[config.mk]
export PLATFORM = asap7
export DESIGN_NAME = univ_shift_reg_burst_flat
export DESIGN_NICKNAME = d
export VERILOG_FILES = /design/src/rtl/univ_shift_reg_burst_if.sv /design/src/rtl/univ_shift_reg_burst.sv /design/src/flat_wrapper.sv
export SDC_FILE = /design/constraint.sdc
export NUM_CORES = 1
export LEC_CHECK = 0
export BUFFER_PORTS_ARGS = -buffer_cell BUFx2_ASAP7_75t_R
export CAP_MARGIN = 20
export CORE_MARGIN = 3
export CORE_UTILIZATION = 57
export CORNER = BC
export CTS_CLUSTER_SIZE = 20
export DETAILED_ROUTE_END_ITERATION = 16
export PLACE_DENSITY_LB_ADDON = 0.05
export SLEW_MARGIN = 20
export SYNTH_ARGS = -nofsm -noshare
export SYNTH_HDL_FRONTEND = slang
export SYNTH_SLANG_ARGS = --single-unit
[constraint.sdc]
# times in ps, capacitances in fF
create_clock -name CP -period 215 [get_ports CP]
set_input_delay 21.5 -clock CP [delete_from_list [all_inputs] [get_ports CP]]
set_output_delay 21.5 -clock CP [all_outputs]
set_load 0.5 [all_outputs]
[src/rtl/univ_shift_reg_burst_if.sv]
// Command/status bundle for the universal shift register with burst sequencer.
// The master drives commands and serial inputs; the slave (the register) returns Q and the handshake.
interface univ_shift_reg_burst_if #(
    parameter int unsigned WIDTH = 8,
    parameter int unsigned CNT_W = 4
);
    logic             EN;
    logic [2:0]       MODE;
    logic [WIDTH-1:0] D;
    logic             SL;
    logic             SR;
    logic             START;
    logic [CNT_W-1:0] CNT;
    logic [WIDTH-1:0] Q;
    logic             SO_R;
    logic             SO_L;
    logic             BUSY;
    logic             DONE;

    modport master (
        output EN, MODE, D, SL, SR, START, CNT,
        input  Q, SO_R, SO_L, BUSY, DONE
    );

    modport slave (
        input  EN, MODE, D, SL, SR, START, CNT,
        output Q, SO_R, SO_L, BUSY, DONE
    );
endinterface

[src/rtl/univ_shift_reg_burst.sv]
// WIDTH-bit universal shift register (8 modes) with an autonomous N-position burst sequencer.
// A START with a shift-class mode latches MODE/CNT; the burst then runs with BUSY high and ends with a one-cycle DONE.
module univ_shift_reg_burst #(
    parameter int unsigned WIDTH = 8,
    parameter int unsigned CNT_W = 4
) (
    input logic CP,
    input logic CR,
    univ_shift_reg_burst_if.slave bus
);
    typedef enum logic [1:0] {IDLE, RUN, FIN} state_t;

    state_t           state_q, state_d;
    logic [WIDTH-1:0] q_q, q_d;
    logic [2:0]       mode_q, mode_d;
    logic [CNT_W-1:0] rem_q, rem_d;
    logic             busy_q, busy_d;
    logic             done_q, done_d;

    function automatic logic is_shift(input logic [2:0] m);
        return (m == 3'b001) || (m == 3'b010) || (m == 3'b100) ||
               (m == 3'b101) || (m == 3'b110);
    endfunction

    function automatic logic [WIDTH-1:0] apply_mode(
        input logic [2:0]       m,
        input logic [WIDTH-1:0] q,
        input logic [WIDTH-1:0] d,
        input logic             sl,
        input logic             sr
    );
        logic [WIDTH-1:0] r;
        case (m)
            3'b001:  r = {sr, q[WIDTH-1:1]};
            3'b010:  r = {q[WIDTH-2:0], sl};
            3'b011:  r = d;
            3'b100:  r = {q[0], q[WIDTH-1:1]};
            3'b101:  r = {q[WIDTH-2:0], q[WIDTH-1]};
            3'b110:  r = {q[WIDTH-1], q[WIDTH-1:1]};
            3'b111:  r = '0;
            default: r = q;
        endcase
        return r;
    endfunction

    always_comb begin
        state_d = state_q;
        q_d     = q_q;
        mode_d  = mode_q;
        rem_d   = rem_q;
        busy_d  = 1'b0;
        done_d  = 1'b0;
        case (state_q)
            IDLE: begin
                if (bus.START && is_shift(bus.MODE)) begin
                    mode_d = bus.MODE;
                    rem_d  = bus.CNT;
                    if (bus.CNT == '0) begin
                        state_d = FIN;
                        done_d  = 1'b1;
                    end else begin
                        state_d = RUN;
                        busy_d  = 1'b1;
                    end
                end else if (bus.EN) begin
                    q_d = apply_mode(bus.MODE, q_q, bus.D, bus.SL, bus.SR);
                end
            end
            RUN: begin
                // Exit on rem==1 so the down-counter never wraps below zero.
                q_d   = apply_mode(mode_q, q_q, bus.D, bus.SL, bus.SR);
                rem_d = rem_q - CNT_W'(1);
                if (rem_q == CNT_W'(1)) begin
                    state_d = FIN;
                    done_d  = 1'b1;
                end else begin
                    busy_d = 1'b1;
                end
            end
            default: state_d = IDLE;
        endcase
    end

    always_ff @(posedge CP or posedge CR) begin
        if (CR) begin
            state_q <= IDLE;
            q_q     <= '0;
            mode_q  <= '0;
            rem_q   <= '0;
            busy_q  <= 1'b0;
            done_q  <= 1'b0;
        end else begin
            state_q <= state_d;
            q_q     <= q_d;
            mode_q  <= mode_d;
            rem_q   <= rem_d;
            busy_q  <= busy_d;
            done_q  <= done_d;
        end
    end

    assign bus.Q    = q_q;
    assign bus.SO_R = q_q[0];
    assign bus.SO_L = q_q[WIDTH-1];
    assign bus.BUSY = busy_q;
    assign bus.DONE = done_q;
endmodule

[src/flat_wrapper.sv]
// flat-port wrapper written by rule: the top's interface ports become plain ports
module univ_shift_reg_burst_flat 
#(
    parameter int unsigned WIDTH = 8,
    parameter int unsigned CNT_W = 4
)
  (CP, CR, bus_EN, bus_MODE, bus_D, bus_SL, bus_SR, bus_START, bus_CNT, bus_Q, bus_SO_R, bus_SO_L, bus_BUSY, bus_DONE);
  univ_shift_reg_burst_if #(.WIDTH(WIDTH), .CNT_W(CNT_W)) bus_i ();
  input logic CP;
  input logic CR;
  input wire logic [$bits(bus_i.EN)-1:0] bus_EN;
  input wire logic [$bits(bus_i.MODE)-1:0] bus_MODE;
  input wire logic [$bits(bus_i.D)-1:0] bus_D;
  input wire logic [$bits(bus_i.SL)-1:0] bus_SL;
  input wire logic [$bits(bus_i.SR)-1:0] bus_SR;
  input wire logic [$bits(bus_i.START)-1:0] bus_START;
  input wire logic [$bits(bus_i.CNT)-1:0] bus_CNT;
  output wire logic [$bits(bus_i.Q)-1:0] bus_Q;
  output wire logic [$bits(bus_i.SO_R)-1:0] bus_SO_R;
  output wire logic [$bits(bus_i.SO_L)-1:0] bus_SO_L;
  output wire logic [$bits(bus_i.BUSY)-1:0] bus_BUSY;
  output wire logic [$bits(bus_i.DONE)-1:0] bus_DONE;
  assign bus_i.EN = bus_EN;
  assign bus_i.MODE = bus_MODE;
  assign bus_i.D = bus_D;
  assign bus_i.SL = bus_SL;
  assign bus_i.SR = bus_SR;
  assign bus_i.START = bus_START;
  assign bus_i.CNT = bus_CNT;
  assign bus_Q = bus_i.Q;
  assign bus_SO_R = bus_i.SO_R;
  assign bus_SO_L = bus_i.SO_L;
  assign bus_BUSY = bus_i.BUSY;
  assign bus_DONE = bus_i.DONE;
  univ_shift_reg_burst #(.WIDTH(WIDTH), .CNT_W(CNT_W)) u_core (.CP(CP), .CR(CR), .bus(bus_i));
endmodule
# After elaboration in Yosys (flattened, before gate mapping)
# Cells that the tools add are included.
op_classes:
  n_addsub: 1
  eq_ne: 26
  muxes: 19
  n_reduce_logical: 13
op_table:
  columns: ["op", "count"]
  rows:
  - ["$pmux W8 S7", 2]
  - ["$eq A3 B3 Y1 const B", 8]
  - ["$mux W8", 2]
  - ["$pmux W8 S2", 1]
  - ["$eq A3 B2 Y1 const B", 4]
  - ["$ne A2 B2 Y1 const B", 4]
  - ["$ne A8 B3 Y1 const B", 1]
  - ["$ne A8 B8 Y1 const B", 1]
  - ["$pmux W4 S2", 1]
  - ["$ne A7 B3 Y1 const B", 1]
  - ["$ne A7 B7 Y1 const B", 1]
  - ["$reduce_and A7 Y1", 1]
  - ["$eq A3 B1 Y1 const B", 2]
  - ["$mux W1", 6]
  - ["$mux W2", 3]
  - ["$reduce_and A2 Y1", 3]
  - ["$reduce_and A5 Y1", 1]
  - ["$eq A4 B1 Y1 const B", 1]
  - ["$logic_not A4 Y1", 1]
  - ["$logic_or A1 B1 Y1", 4]
  - ["$mux W4", 1]
  - ["$ne A2 B1 Y1 const B", 2]
  - ["$pmux W1 S2", 2]
  - ["$pmux W2 S2", 1]
  - ["other kinds (5)", 5]
word_totals:
  regBits: 19
  input_bits: 21
  out_inout_bits: 12
  elab_cells: 66

# Depth between registers and ports, before layout
# Gate-level depths: netlist of run 1.
logic_depth:
  depth_word: 8
  depth_mapped: 7

# Worst setup path after synthesis of run 1
# OpenSTA, ideal clock, no wires.
synth_path:
  path_kind: "reg-to-reg"
  from: "register u_core.state_q[1]"
  to: "register u_core.q_q[0] (netlist: u_core.bus.Q[0])"
  arrival_time_ps: 174.0
  setup_slack_ps: 25.6
  path_stages_with_launch: 6
  n_path_buf: 1
  cell_sequence: "DFFASRHQNx1 > BUFx2 > AND4x1 > OR4x2 > AO221x1 > OAI21x1"
synth_between:
  elab_chain_len: 3
  word_cells_on_any_way: 9
  classes_between: "eq/ne: 5; mux: 1; reduce/logical: 3"
synth_lines:
  columns: ["item", "line", "rtl"]
  rows:
  - ["from (decl)", "univ_shift_reg_burst.sv:13", "state_t state_q, state_d;"]
  - ["from (signal assigned)", "univ_shift_reg_burst.sv:93", "state_q <= state_d;"]
  - ["$eq A2 B1 Y1 / $logic_not A2 Y1 (equally long branches)", "univ_shift_reg_burst.sv:53", "case (state_q)"]
  - ["$ne A8 B8 Y1 (no line) (tied with other cells)", null, null]
  - ["$reduce_and A5 Y1 (no line)", null, null]
  - ["to (signal assigned)", "univ_shift_reg_burst.sv:94", "q_q <= q_d;"]
  - ["to (decl)", "univ_shift_reg_burst.sv:14", "logic [WIDTH-1:0] q_q, q_d;"]
# Several ways; a longest one is shown, not always the timed one.
# A chain may end at the register's enable or synchronous reset.

# Worst setup path after layout of run 1
layout_path:
  from: "register u_core.state_q[0]"
  to: "register u_core.q_q[0] (netlist: u_core.bus.Q[0])"
# Same word-level chain as after synthesis.

==> results of run 1 <==
through the flow:
| step | total power, mW | hold slack [ps] | instances | worst slack (ps) | utilization |
|---|---|---|---|---|---|
| after floorplan | 0.976 | 33.0 | 221 | 25.6 | - |
| after global placement | 1.10 | 47.2 | 293 | 26.7 | 0.703 |
| after detailed placement | 1.10 | 47.3 | 293 | 24.9 | 0.703 |
| after CTS | 1.20 | 9.92 | 297 | 20.4 | 0.714 |
| after global routing | 1.24 | 9.47 | 297 | 13.4 | 0.714 |
| final | 1.20 | 10.7 | 297 | 19.6 | 0.714 |
area by class of cell:
cell class	instances	area share
multi-input cells	141	0.512
flip-flops and latches	19	0.251
repair buffers	38	0.0994
inverters	30	0.0467
well taps	46	0.0467
tie cells	19	0.0289
clock buffers	4	0.0157
worst paths after layout:
path                            slack [ps]  depth (start not counted)         startpoint               end
worst max-delay path                    20                          5  u_core.state_q[0]   u_core.bus.Q[0]
worst min-delay path                    11                          2        bus_MODE[1]  u_core.mode_q[1]
worst max register to register          20                          5  u_core.state_q[0]   u_core.bus.Q[0]
worst min register to register          49                          1    u_core.bus.Q[0]   u_core.bus.Q[0]
max in group asynchronous              181                          2                 CR   u_core.bus.Q[0]
min in group asynchronous               13                          2                 CR   u_core.bus.Q[3]
logic make-up after synthesis:
logic type,after synthesis
AO/OA/AOI/OAI,80
flip-flops,19
other,1
buffers and inverters,42
AND/OR/NAND/NOR,59
XOR/XNOR,2
critical path, cell delays in order (launching register included):
cell	delay, ps
DFFASRHQNx1	59
NAND2x1	27
NOR2x1	20
OR4x2	42
AO221x1	27
OAI21x1	6
placed cells by master (no fill, tap or decap):
cell | netlist | routed
BUFx3 | 2 | 6
AND3x2 | 1 | 1
OAI22x1 | 2 | 2
AO32x1 | 10 | 10
DFFASRHQNx1 | 19 | 19
AO22x1 | 1 | 1
BUFx2 | 8 | 35
BUFx12 | 0 | 1
OA211x2 | 10 | 10
NAND2x1 | 6 | 6
OAI21x1 | 7 | 7
XNOR2x2 | 2 | 2
OR2x2 | 3 | 3
NAND3x1 | 1 | 1
AND3x1 | 8 | 8
AND4x1 | 5 | 5
NOR3x2 | 1 | 1
AO21x1 | 23 | 23
OA21x2 | 15 | 15
AOI21x1 | 10 | 10
NAND2x2 | 1 | 1
NOR2x1 | 1 | 1
AND2x2 | 9 | 9
OR4x2 | 1 | 1
INVx1 | 28 | 28
INVx2 | 2 | 2
OR4x1 | 10 | 10
AO221x1 | 1 | 1
OR3x1 | 12 | 12
OA31x2 | 1 | 1
TIEHIx1 | 1 | 19
routing by layer:
metal	part of all wire	vias up	global-route usage
M7	0	-	0
M6	0	0	0
M5	0.059	0	0.0163
M4	0.12	25	0.0135
M3	0.49	167	0.0950
M2	0.34	1115	0.102
M1	-	812	-
flip-flops by register name, summed over array words and instances (netlist names):
register,count
u_core.bus.BUSY,1
u_core.mode_q,3
u_core.bus.Q,8
u_core.rem_q,4
u_core.state_q,2
u_core.bus.DONE,1
report_power, final:
part | internal (mW) | switching, mW | leakage (nW)
sequential | 0.235 | 0.0894 | 2.25
clock | 0.0504 | 0.0439 | 0.359
combinational | 0.399 | 0.377 | 12.2
total | 0.685 | 0.511 | 14.8
==> key figures, run 1 <==
Status
  – Status: finished, final reports clean

Clocking
  – Worst-skew pair later-pin latency: 35 ps
  – CTS Root Cell: BUFx2
  – Sink Count: 19
  – CTS max path bufs: 2
  – CTS resizes: 0
  – Clock transition at path regs: 26 ps
  – Number of CTS-inserted buffers: 3
  – Hold Buf Count CTS: 0
  – H-tree levels: 1
  – Setup bufs post-CTS: 0
  – CTS tree: done

Finish
  – Fillcell total: 255
  – # diodes: 0
  – Proportion of layout cells with a drive suffix above 1: 0.351
  – Multi-input gate area: 14.7 sq um
  – Final net count: 273
  – Post-Layout Inst Area: 28.8 sq um
  – Synth-to-Final Area Change: 18.0%
  – Sequential cell area: 7.20 sq um

Timing
  – Final Hold Vio Count: 0
  – Slew Limit Fails: 0
  – Fin crit share: 0.909
  – Clock Skews: 3.13 ps
  – FMAX: 5120 MHz
  – Post-layout minimum cycle time: 195 ps
  – Unrepaired setup endpoints after global routing: no
  – Rel. slew slack: 0.606
  – Setup TNS: 0 ps
  – Final setup vio count: 0
  – Worst Max-Slew Pin Slew: 126 ps

Drt
  – Final ANT Viol Nets: 0
  – Wire length on M2: 205 um
  – Router iterations before antenna repair: 3
  – M3 wire len: 296 um
  – DRT Wirelength: 610 um
  – DR vias: 2119
  – WL M4: 72 um
  – DRC: 0
  – Via density: 7.13
  – Initial DRC Count: 68
  – Drt wl/cell: 2.05 um

Global routing
  – Number of global-route vias before repair: 1948
  – Total GRT Usage: 0.0470
  – Grt total ovfl: 0
  – First-pass GRT wire length: 950 um
  – Largest net degree at the start of global routing: 20

Critical path
  – WS Path Type: reg2reg
  – CP Capture Type: flip-flop
  – CP Max Fanout: 7
  – Crit start category: flip-flop
  – Critical Path RT: 237 ps
  – Arrival time at the worst endpoint: 217 ps

Power
  – P per Cell Area: 41600 nW/um^2
  – Worst VDD drop: 0.0138 V
  – Leakage: 14.8 nW

Logic synthesis
  – Most area-consuming cells after synthesis: DFFASRHQNx1 (30%), AO21x1 (8.3%), OA21x2 (6.3%)
  – Xor/xnor share of the synthesized area: 0.0132
  – Synthesized area per cell: 0.120 sq um
  – Post-synthesis register bit count: 19
  – Main combinational cell family by area after synthesis: compound AO/OA/AOI/OAI gates
  – Area leader, netlist: DFFASRHQNx1
  – Adder-cell share of the synthesized area: 0
  – Mapped Cells: 203
  – Top-count cell post-synth: INVx1
  – Async S/R FF share, synth: 1.00
  – Netlist cell types: 31
  – Synth warnings: 1
  – Post-synthesis sequential area ratio: 0.296
  – Post-synthesis simple-gate area fraction: 0.236
  – Synth top area share: 0.296
  – Post-synth top cells: INVx1 (28), AO21x1 (23), DFFASRHQNx1 (19)
  – Most common flop cell mapped by yosys: DFFASRHQNx1
  – Post-synthesis compound-gate area fraction: 0.355
  – Synthesized area: 24.4 sq um

Floorplan
  – Die Wd: 12.5 um
  – DIE HEIGHT: 12.5 um
  – Area of the die: 157 sq um
  – Num rows: 23
  – Starting Density: 0.605
  – # IOs: 33
  – Placeable Area: 40.2 sq um

Placement
  – Port Buf Inserts: 32
  – Post-DP HPWL: 473 um
  – Dpl cell area: 28.3 sq um
  – Gpl congestion: 0.515

Hold path
  – Worst Hold Class: in2reg

Run
  – Max Cap Viol: 0
No activity file was read; power rests on OpenSTA's default activity.
==> run 2, diff against run 1 <==
Settings changed: CORE_UTILIZATION 57 to 50.
==> key figures, run 2 (synthesis results as in run 1) <==
Status
  – Status: finished, final reports clean

Critical path
  – Reg-to-reg startpoint: u_core.state_q[0]
  – CP Capture Type: flip-flop
  – Arrival time at the worst endpoint: 220 ps (+3 ps)
  – Critical Path RT: 237 ps (about the same)
  – Reg2reg end: u_core.bus.Q[0]
  – Reg2Reg Depth: 5 (unchanged)
  – R2R Setup Slk: 17 ps (-2 ps)
  – Crit start category: flip-flop
  – CP Max Fanout: 7 (unchanged)
  – WS Path Type: reg2reg

Finish
  – Proportion of layout cells with a drive suffix above 1: 0.351 (unchanged)
  – Most frequent cells in the layout: BUFx2 (35), INVx1 (28), AO21x1 (23)
  – Flip-flop count of the largest register after layout: 8 (unchanged)
  – Final net count: 273 (unchanged)
  – Sequential cell area: 7.20 sq um (unchanged)
  – # diodes: 0 (unchanged)
  – Synth-to-Final Area Change: 18.3%
  – Final std cells w/o fill: 299 (+0.67%)
  – Post-Layout Inst Area: 28.8 sq um (+0.20%)
  – Commonest non-fill, non-tap cell in the layout: BUFx2
  – Multi-input gate area: 14.7 sq um (unchanged)
  – Fillcell total: 282 (+11%)

Placement
  – Post-DP HPWL: 475 um (+0.53%)
  – Dpl cell area: 28.4 sq um (+0.21%)
  – Placed cell count: 295 (+0.68%)
  – Port Buf Inserts: 32 (unchanged)
  – Gpl congestion: 0.532 (+3.4%)

Floorplan
  – Starting Density: 0.544 (-0.0615)
  – Placeable Area: 44.8 sq um (+11%)
  – Die Wd: 13.0 um (+3.5%)
  – Area of the die: 168 sq um (+7.2%)
  – Num rows: 24 (+4.3%)
  – DIE HEIGHT: 13.0 um (+3.5%)
  – # IOs: 33 (unchanged)

Drt
  – Router iterations before antenna repair: 4 (+1)
  – Final ANT Viol Nets: 0 (unchanged)
  – Drt wl/cell: 2.06 um (+0.47%)
  – DR vias: 2117 (-0.094%)
  – Via density: 7.08 (-0.76%)
  – DRT Wirelength: 617 um (+1.1%)
  – Initial DRC Count: 86 (+26%)
  – DRC: 0 (unchanged)

Clocking
  – Clock transition at path regs: 26 ps (about the same)
  – CTS max path bufs: 2 (unchanged)
  – H-tree levels: 1 (unchanged)
  – CTS Root Cell: BUFx2
  – Sink Count: 19 (unchanged)
  – Setup bufs post-CTS: 0 (unchanged)
  – Worst-skew pair later-pin latency: 35 ps (about the same)
  – CTS tree: done
  – Hold Buf Count CTS: 0 (unchanged)
  – CTS resizes: 0 (unchanged)
  – Number of CTS-inserted buffers: 3 (unchanged)

Timing
  – Setup TNS: 0 ps (unchanged)
  – WHS: 9.22 ps (-1.47 ps)
  – Final Hold Vio Count: 0 (unchanged)
  – Clock Skews: 2.34 ps (-0.786 ps)
  – Post-layout minimum cycle time: 198 ps (+2.31 ps)
  – Final setup vio count: 0 (unchanged)
  – Fin crit share: 0.920 (+0.0107)
  – Slew Limit Fails: 0 (unchanged)
  – Worst Max-Slew Pin Slew: 119 ps (-7.62 ps)
  – FMAX: 5060 MHz (-1.2%)
  – Rel. slew slack: 0.629 (+0.0238)
  – Unrepaired setup endpoints after global routing: no

Global routing
  – First-pass GRT wire length: 950 um (unchanged)
  – Largest net degree at the start of global routing: 20 (unchanged)
  – Total GRT Usage: 0.0437 (-0.00330)
  – Number of global-route vias before repair: 1886 (-3.2%)
  – Grt total ovfl: 0 (unchanged)

Power
  – Power Internal: 0.685 mW (about the same)
  – Worst VDD drop: 0.00825 V (-40%)
  – Leakage: 14.8 nW (unchanged)
  – P per Cell Area: 41500 nW/um^2 (-0.22%)
  – Reg power frac: 0.275 (+0.004)
  – Clock share of power: 0.080 (about the same)
  – Sw Pwr: 0.510 mW (about the same)
  – Sw Ratio: 0.427 (about the same)
  – Combinational fraction of design power: 0.645 (-0.005)

Hold path
  – Worst Hold Class: in2async

Run
  – Max Cap Viol: 0 (unchanged)
[run 2: cell counts in the layout (fill, tap and decap cells not counted)]
Identical to the previous run, type by type.
[run 2: critical path, cell delays in order, from the launching register on]
cell and delay, ps:
DFFASRHQNx1 60, NAND2x1 28, NOR2x1 20, OR4x2 42, AO221x1 28, OAI21x1 6
[run 2: power groups by stage]
stage / clock [mW] / sequential [mW] / combinational (mW)
2_1_floorplan: 0 / 0.321 / 0.655
3_3_place_gp: 0 / 0.332 / 0.766
3_5_place_dp: 0 / 0.332 / 0.771
4_1_cts: 0.0966 / 0.328 / 0.772
5_1_grt: 0.0990 / 0.336 / 0.808
6_report: 0.0957 / 0.328 / 0.771
[run 2: worst max-delay path by stage]
stage,startpoint,endpoint
after global routing,u_core.state_q[0],u_core.bus.Q[0]
final,u_core.state_q[0],u_core.bus.Q[0]
after detailed placement,u_core.state_q[0],u_core.bus.Q[0]
after floorplan,u_core.state_q[1],u_core.bus.Q[0]
after CTS,u_core.state_q[0],u_core.bus.Q[0]
after global placement,u_core.state_q[0],u_core.bus.Q[0]
[run 2: per-stage QoR]
step           worst slack, ps  power (mW)   util
6_report                  17.3        1.20  0.643
5_1_grt                   13.8        1.24  0.643
4_1_cts                   18.8        1.20  0.643
3_5_place_dp              23.1        1.10  0.633
3_3_place_gp              25.4        1.10  0.633
2_1_floorplan             25.6       0.976      -
[run 2: routing by layer]
layer	routed length [um]	track usage
M3	273	0.0764
M4	86	0.0167
M7	0	0
M5	30	0.0155
M2	226	0.105
M6	0	0
[run 2: area by class of cell]
class	instances	area share
sequential	19	0.250
tap	48	0.0486
multi-input combinational	141	0.511
inverter	30	0.0466
clock buffer	4	0.0157
timing repair buffer	38	0.0992
tie	19	0.0288
==> run 3, diff against run 2 <==
Settings changed: GPL_TIMING_DRIVEN set to 0.
==> key figures, run 3 (synthesis results as in run 1) <==
Power
  – Leakage: 15.1 nW (+2.0%)
  – Clock share of power: 0.079 (about the same)
  – Power Internal: 0.691 mW (+0.93%)
  – Worst VDD drop: 0.00779 V (-5.5%)
  – Combinational fraction of design power: 0.645 (about the same)
  – Sw Pwr: 0.514 mW (+0.68%)
  – P per Cell Area: 41200 nW/um^2 (-0.73%)
  – Reg power frac: 0.276 (about the same)
  – Sw Ratio: 0.426 (-0.000618)
  – Total power: 1.20 mW (+0.82%)

Critical path
  – Reg-to-reg startpoint: u_core.state_q[0]
  – Critical Path RT: 238 ps (about the same)
  – Arrival time at the worst endpoint: 231 ps (+12 ps)
  – R2R Setup Slk: 7 ps (-11 ps)
  – Reg2Reg Depth: 6 (+1)
  – Reg2reg end: u_core.bus.Q[3]
  – CP Max Fanout: 10 (+3)
  – WS Path Type: reg2reg
  – CP Capture Type: flip-flop
  – Crit start category: flip-flop

Floorplan
  – Die Wd: 13.0 um (unchanged)
  – Area of the die: 168 sq um (unchanged)
  – Starting Density: 0.544 (unchanged)
  – Placeable Area: 44.8 sq um (unchanged)
  – # IOs: 33 (unchanged)
  – DIE HEIGHT: 13.0 um (unchanged)
  – Num rows: 24 (unchanged)

Clocking
  – Clock transition at path regs: 25 ps (about the same)
  – H-tree levels: 1 (unchanged)
  – Setup bufs post-CTS: 0 (unchanged)
  – Worst-skew pair later-pin latency: 35 ps (about the same)
  – CTS max path bufs: 2 (unchanged)
  – Sink Count: 19 (unchanged)
  – Hold Buf Count CTS: 0 (unchanged)
  – CTS resizes: 0 (unchanged)
  – CTS tree: done
  – Number of CTS-inserted buffers: 3 (unchanged)
  – CTS Root Cell: BUFx2

Hold path
  – End of the worst hold path: u_core.mode_q[0]
  – Worst Min Path Start: bus_MODE[0]
  – Worst Hold Class: in2reg
  – Hold path depth: 2

Timing
  – Final WS setup: 6.68 ps (-10.6 ps)
  – FMAX: 4800 MHz (-5.1%)
  – Setup TNS: 0 ps (unchanged)
  – Final setup vio count: 0 (unchanged)
  – Slew Limit Fails: 0 (unchanged)
  – Clock Skews: 3.35 ps (+1.00 ps)
  – Rel. slew slack: 0.630 (about the same)
  – Final Hold Vio Count: 0 (unchanged)
  – Fin crit share: 0.969 (+0.0492)
  – WHS: 3.90 ps (-5.32 ps)
  – Unrepaired setup endpoints after global routing: no
  – Post-layout minimum cycle time: 208 ps (+10.6 ps)
  – Worst Max-Slew Pin Slew: 119 ps (-0.0957 ps)

Drt
  – Drt wl/cell: 2.05 um (-0.69%)
  – Via density: 7.14 (+0.82%)
  – Initial DRC Count: 89 (+3.5%)
  – DRT Wirelength: 623 um (+0.97%)
  – WL M4: 89 um (+3.5%)
  – Router iterations before antenna repair: 4 (unchanged)
  – DRC: 0 (unchanged)
  – Final ANT Viol Nets: 0 (unchanged)
  – Wire length on M2: 229 um (+1.3%)
  – DR vias: 2170 (+2.5%)
  – M3 wire len: 276 um (+1.1%)

Placement
  – Port Buf Inserts: 30 (-6.3%)
  – Post-DP HPWL: 483 um (+1.7%)
  – Post-place setup slack: 12.6 ps (-10.5 ps)
  – Gpl congestion: 0.520 (-2.3%)

Finish
  – Most frequent cells in the layout: BUFx2 (42), INVx1 (28), AO21x1 (23)
  – Final net count: 278 (+1.8%)
  – Proportion of layout cells with a drive suffix above 1: 0.363 (+0.0127)
  – # diodes: 0 (unchanged)
  – Synth-to-Final Area Change: 20.1%
  – Flip-flop count of the largest register after layout: 8 (unchanged)
  – Commonest non-fill, non-tap cell in the layout: BUFx2

Global routing
  – Number of global-route vias before repair: 1967 (+4.3%)
  – Total GRT Usage: 0.0445 (+0.000739)
  – First-pass GRT wire length: 973 um (+2.4%)
  – Largest net degree at the start of global routing: 20 (unchanged)
  – Grt total ovfl: 0 (unchanged)

Run
  – Max Cap Viol: 0 (unchanged)

Status
  – Status: finished, final reports clean
[run 3: cell types whose count changed in the layout (fill, tap and decap cells not counted)]
cell    previous run  this run
BUFx2             35        42
BUFx3              6         2
BUFx6f             0         2
[run 3: routing by layer]
layer | share of wire | GRT usage | vias to the layer above
M1 | - | - | 822
M2 | 0.37 | 0.104 | 1142
M3 | 0.44 | 0.0797 | 184
M4 | 0.14 | 0.0188 | 22
M5 | 0.047 | 0.0140 | 0
M6 | 0 | 0 | 0
M7 | 0 | 0 | -
[run 3: final cells by class]
type | count | area, sq um
repair buffers | 31 | 2.26
tie cells | 19 | 0.831
well taps | 48 | 1.40
clock buffers | 4 | 0.452
inverters | 30 | 1.34
multi-input cells | 141 | 14.7
plain buffers | 12 | 1.05
fillers | 299 | 15.5
flip-flops and latches | 19 | 7.20
[run 3: through the flow]
step	instance area, sq um	util	instances
6_report	29.3	0.653	304
5_1_grt	29.3	0.653	304
4_1_cts	29.2	0.652	303
3_5_place_dp	28.7	0.642	299
3_3_place_gp	28.7	0.642	299
2_1_floorplan	25.2	-	221
[run 3: power groups by stage]
stage / sequential (mW) / combinational, mW / clock, mW
floorplan: 0.321 / 0.655 / 0
global placement: 0.335 / 0.771 / 0
CTS: 0.332 / 0.777 / 0.0969
detailed placement: 0.337 / 0.776 / 0
global route: 0.341 / 0.813 / 0.101
finish: 0.332 / 0.777 / 0.0954
[run 3: how the worst max path moves through the flow]
stage	startpoint	endpoint	slack [ps]	cells past startpoint
5_1_grt	u_core.state_q[0]	u_core.bus.Q[2]	0.9	6
2_1_floorplan	u_core.state_q[1]	u_core.bus.Q[0]	26	5
6_report	u_core.state_q[0]	u_core.bus.Q[3]	7	6
3_5_place_dp	u_core.state_q[0]	u_core.bus.Q[2]	13	6
4_1_cts	u_core.state_q[0]	u_core.bus.Q[3]	9	6
3_3_place_gp	u_core.state_q[0]	u_core.bus.Q[3]	11	6
[run 3: critical path, cell delays in order, from the launching register on]
cell and delay, ps:
DFFASRHQNx1 60, INVx2 26, NAND2x1 15, BUFx2 29, OA211x2 33, AO32x1 23, AOI21x1 9
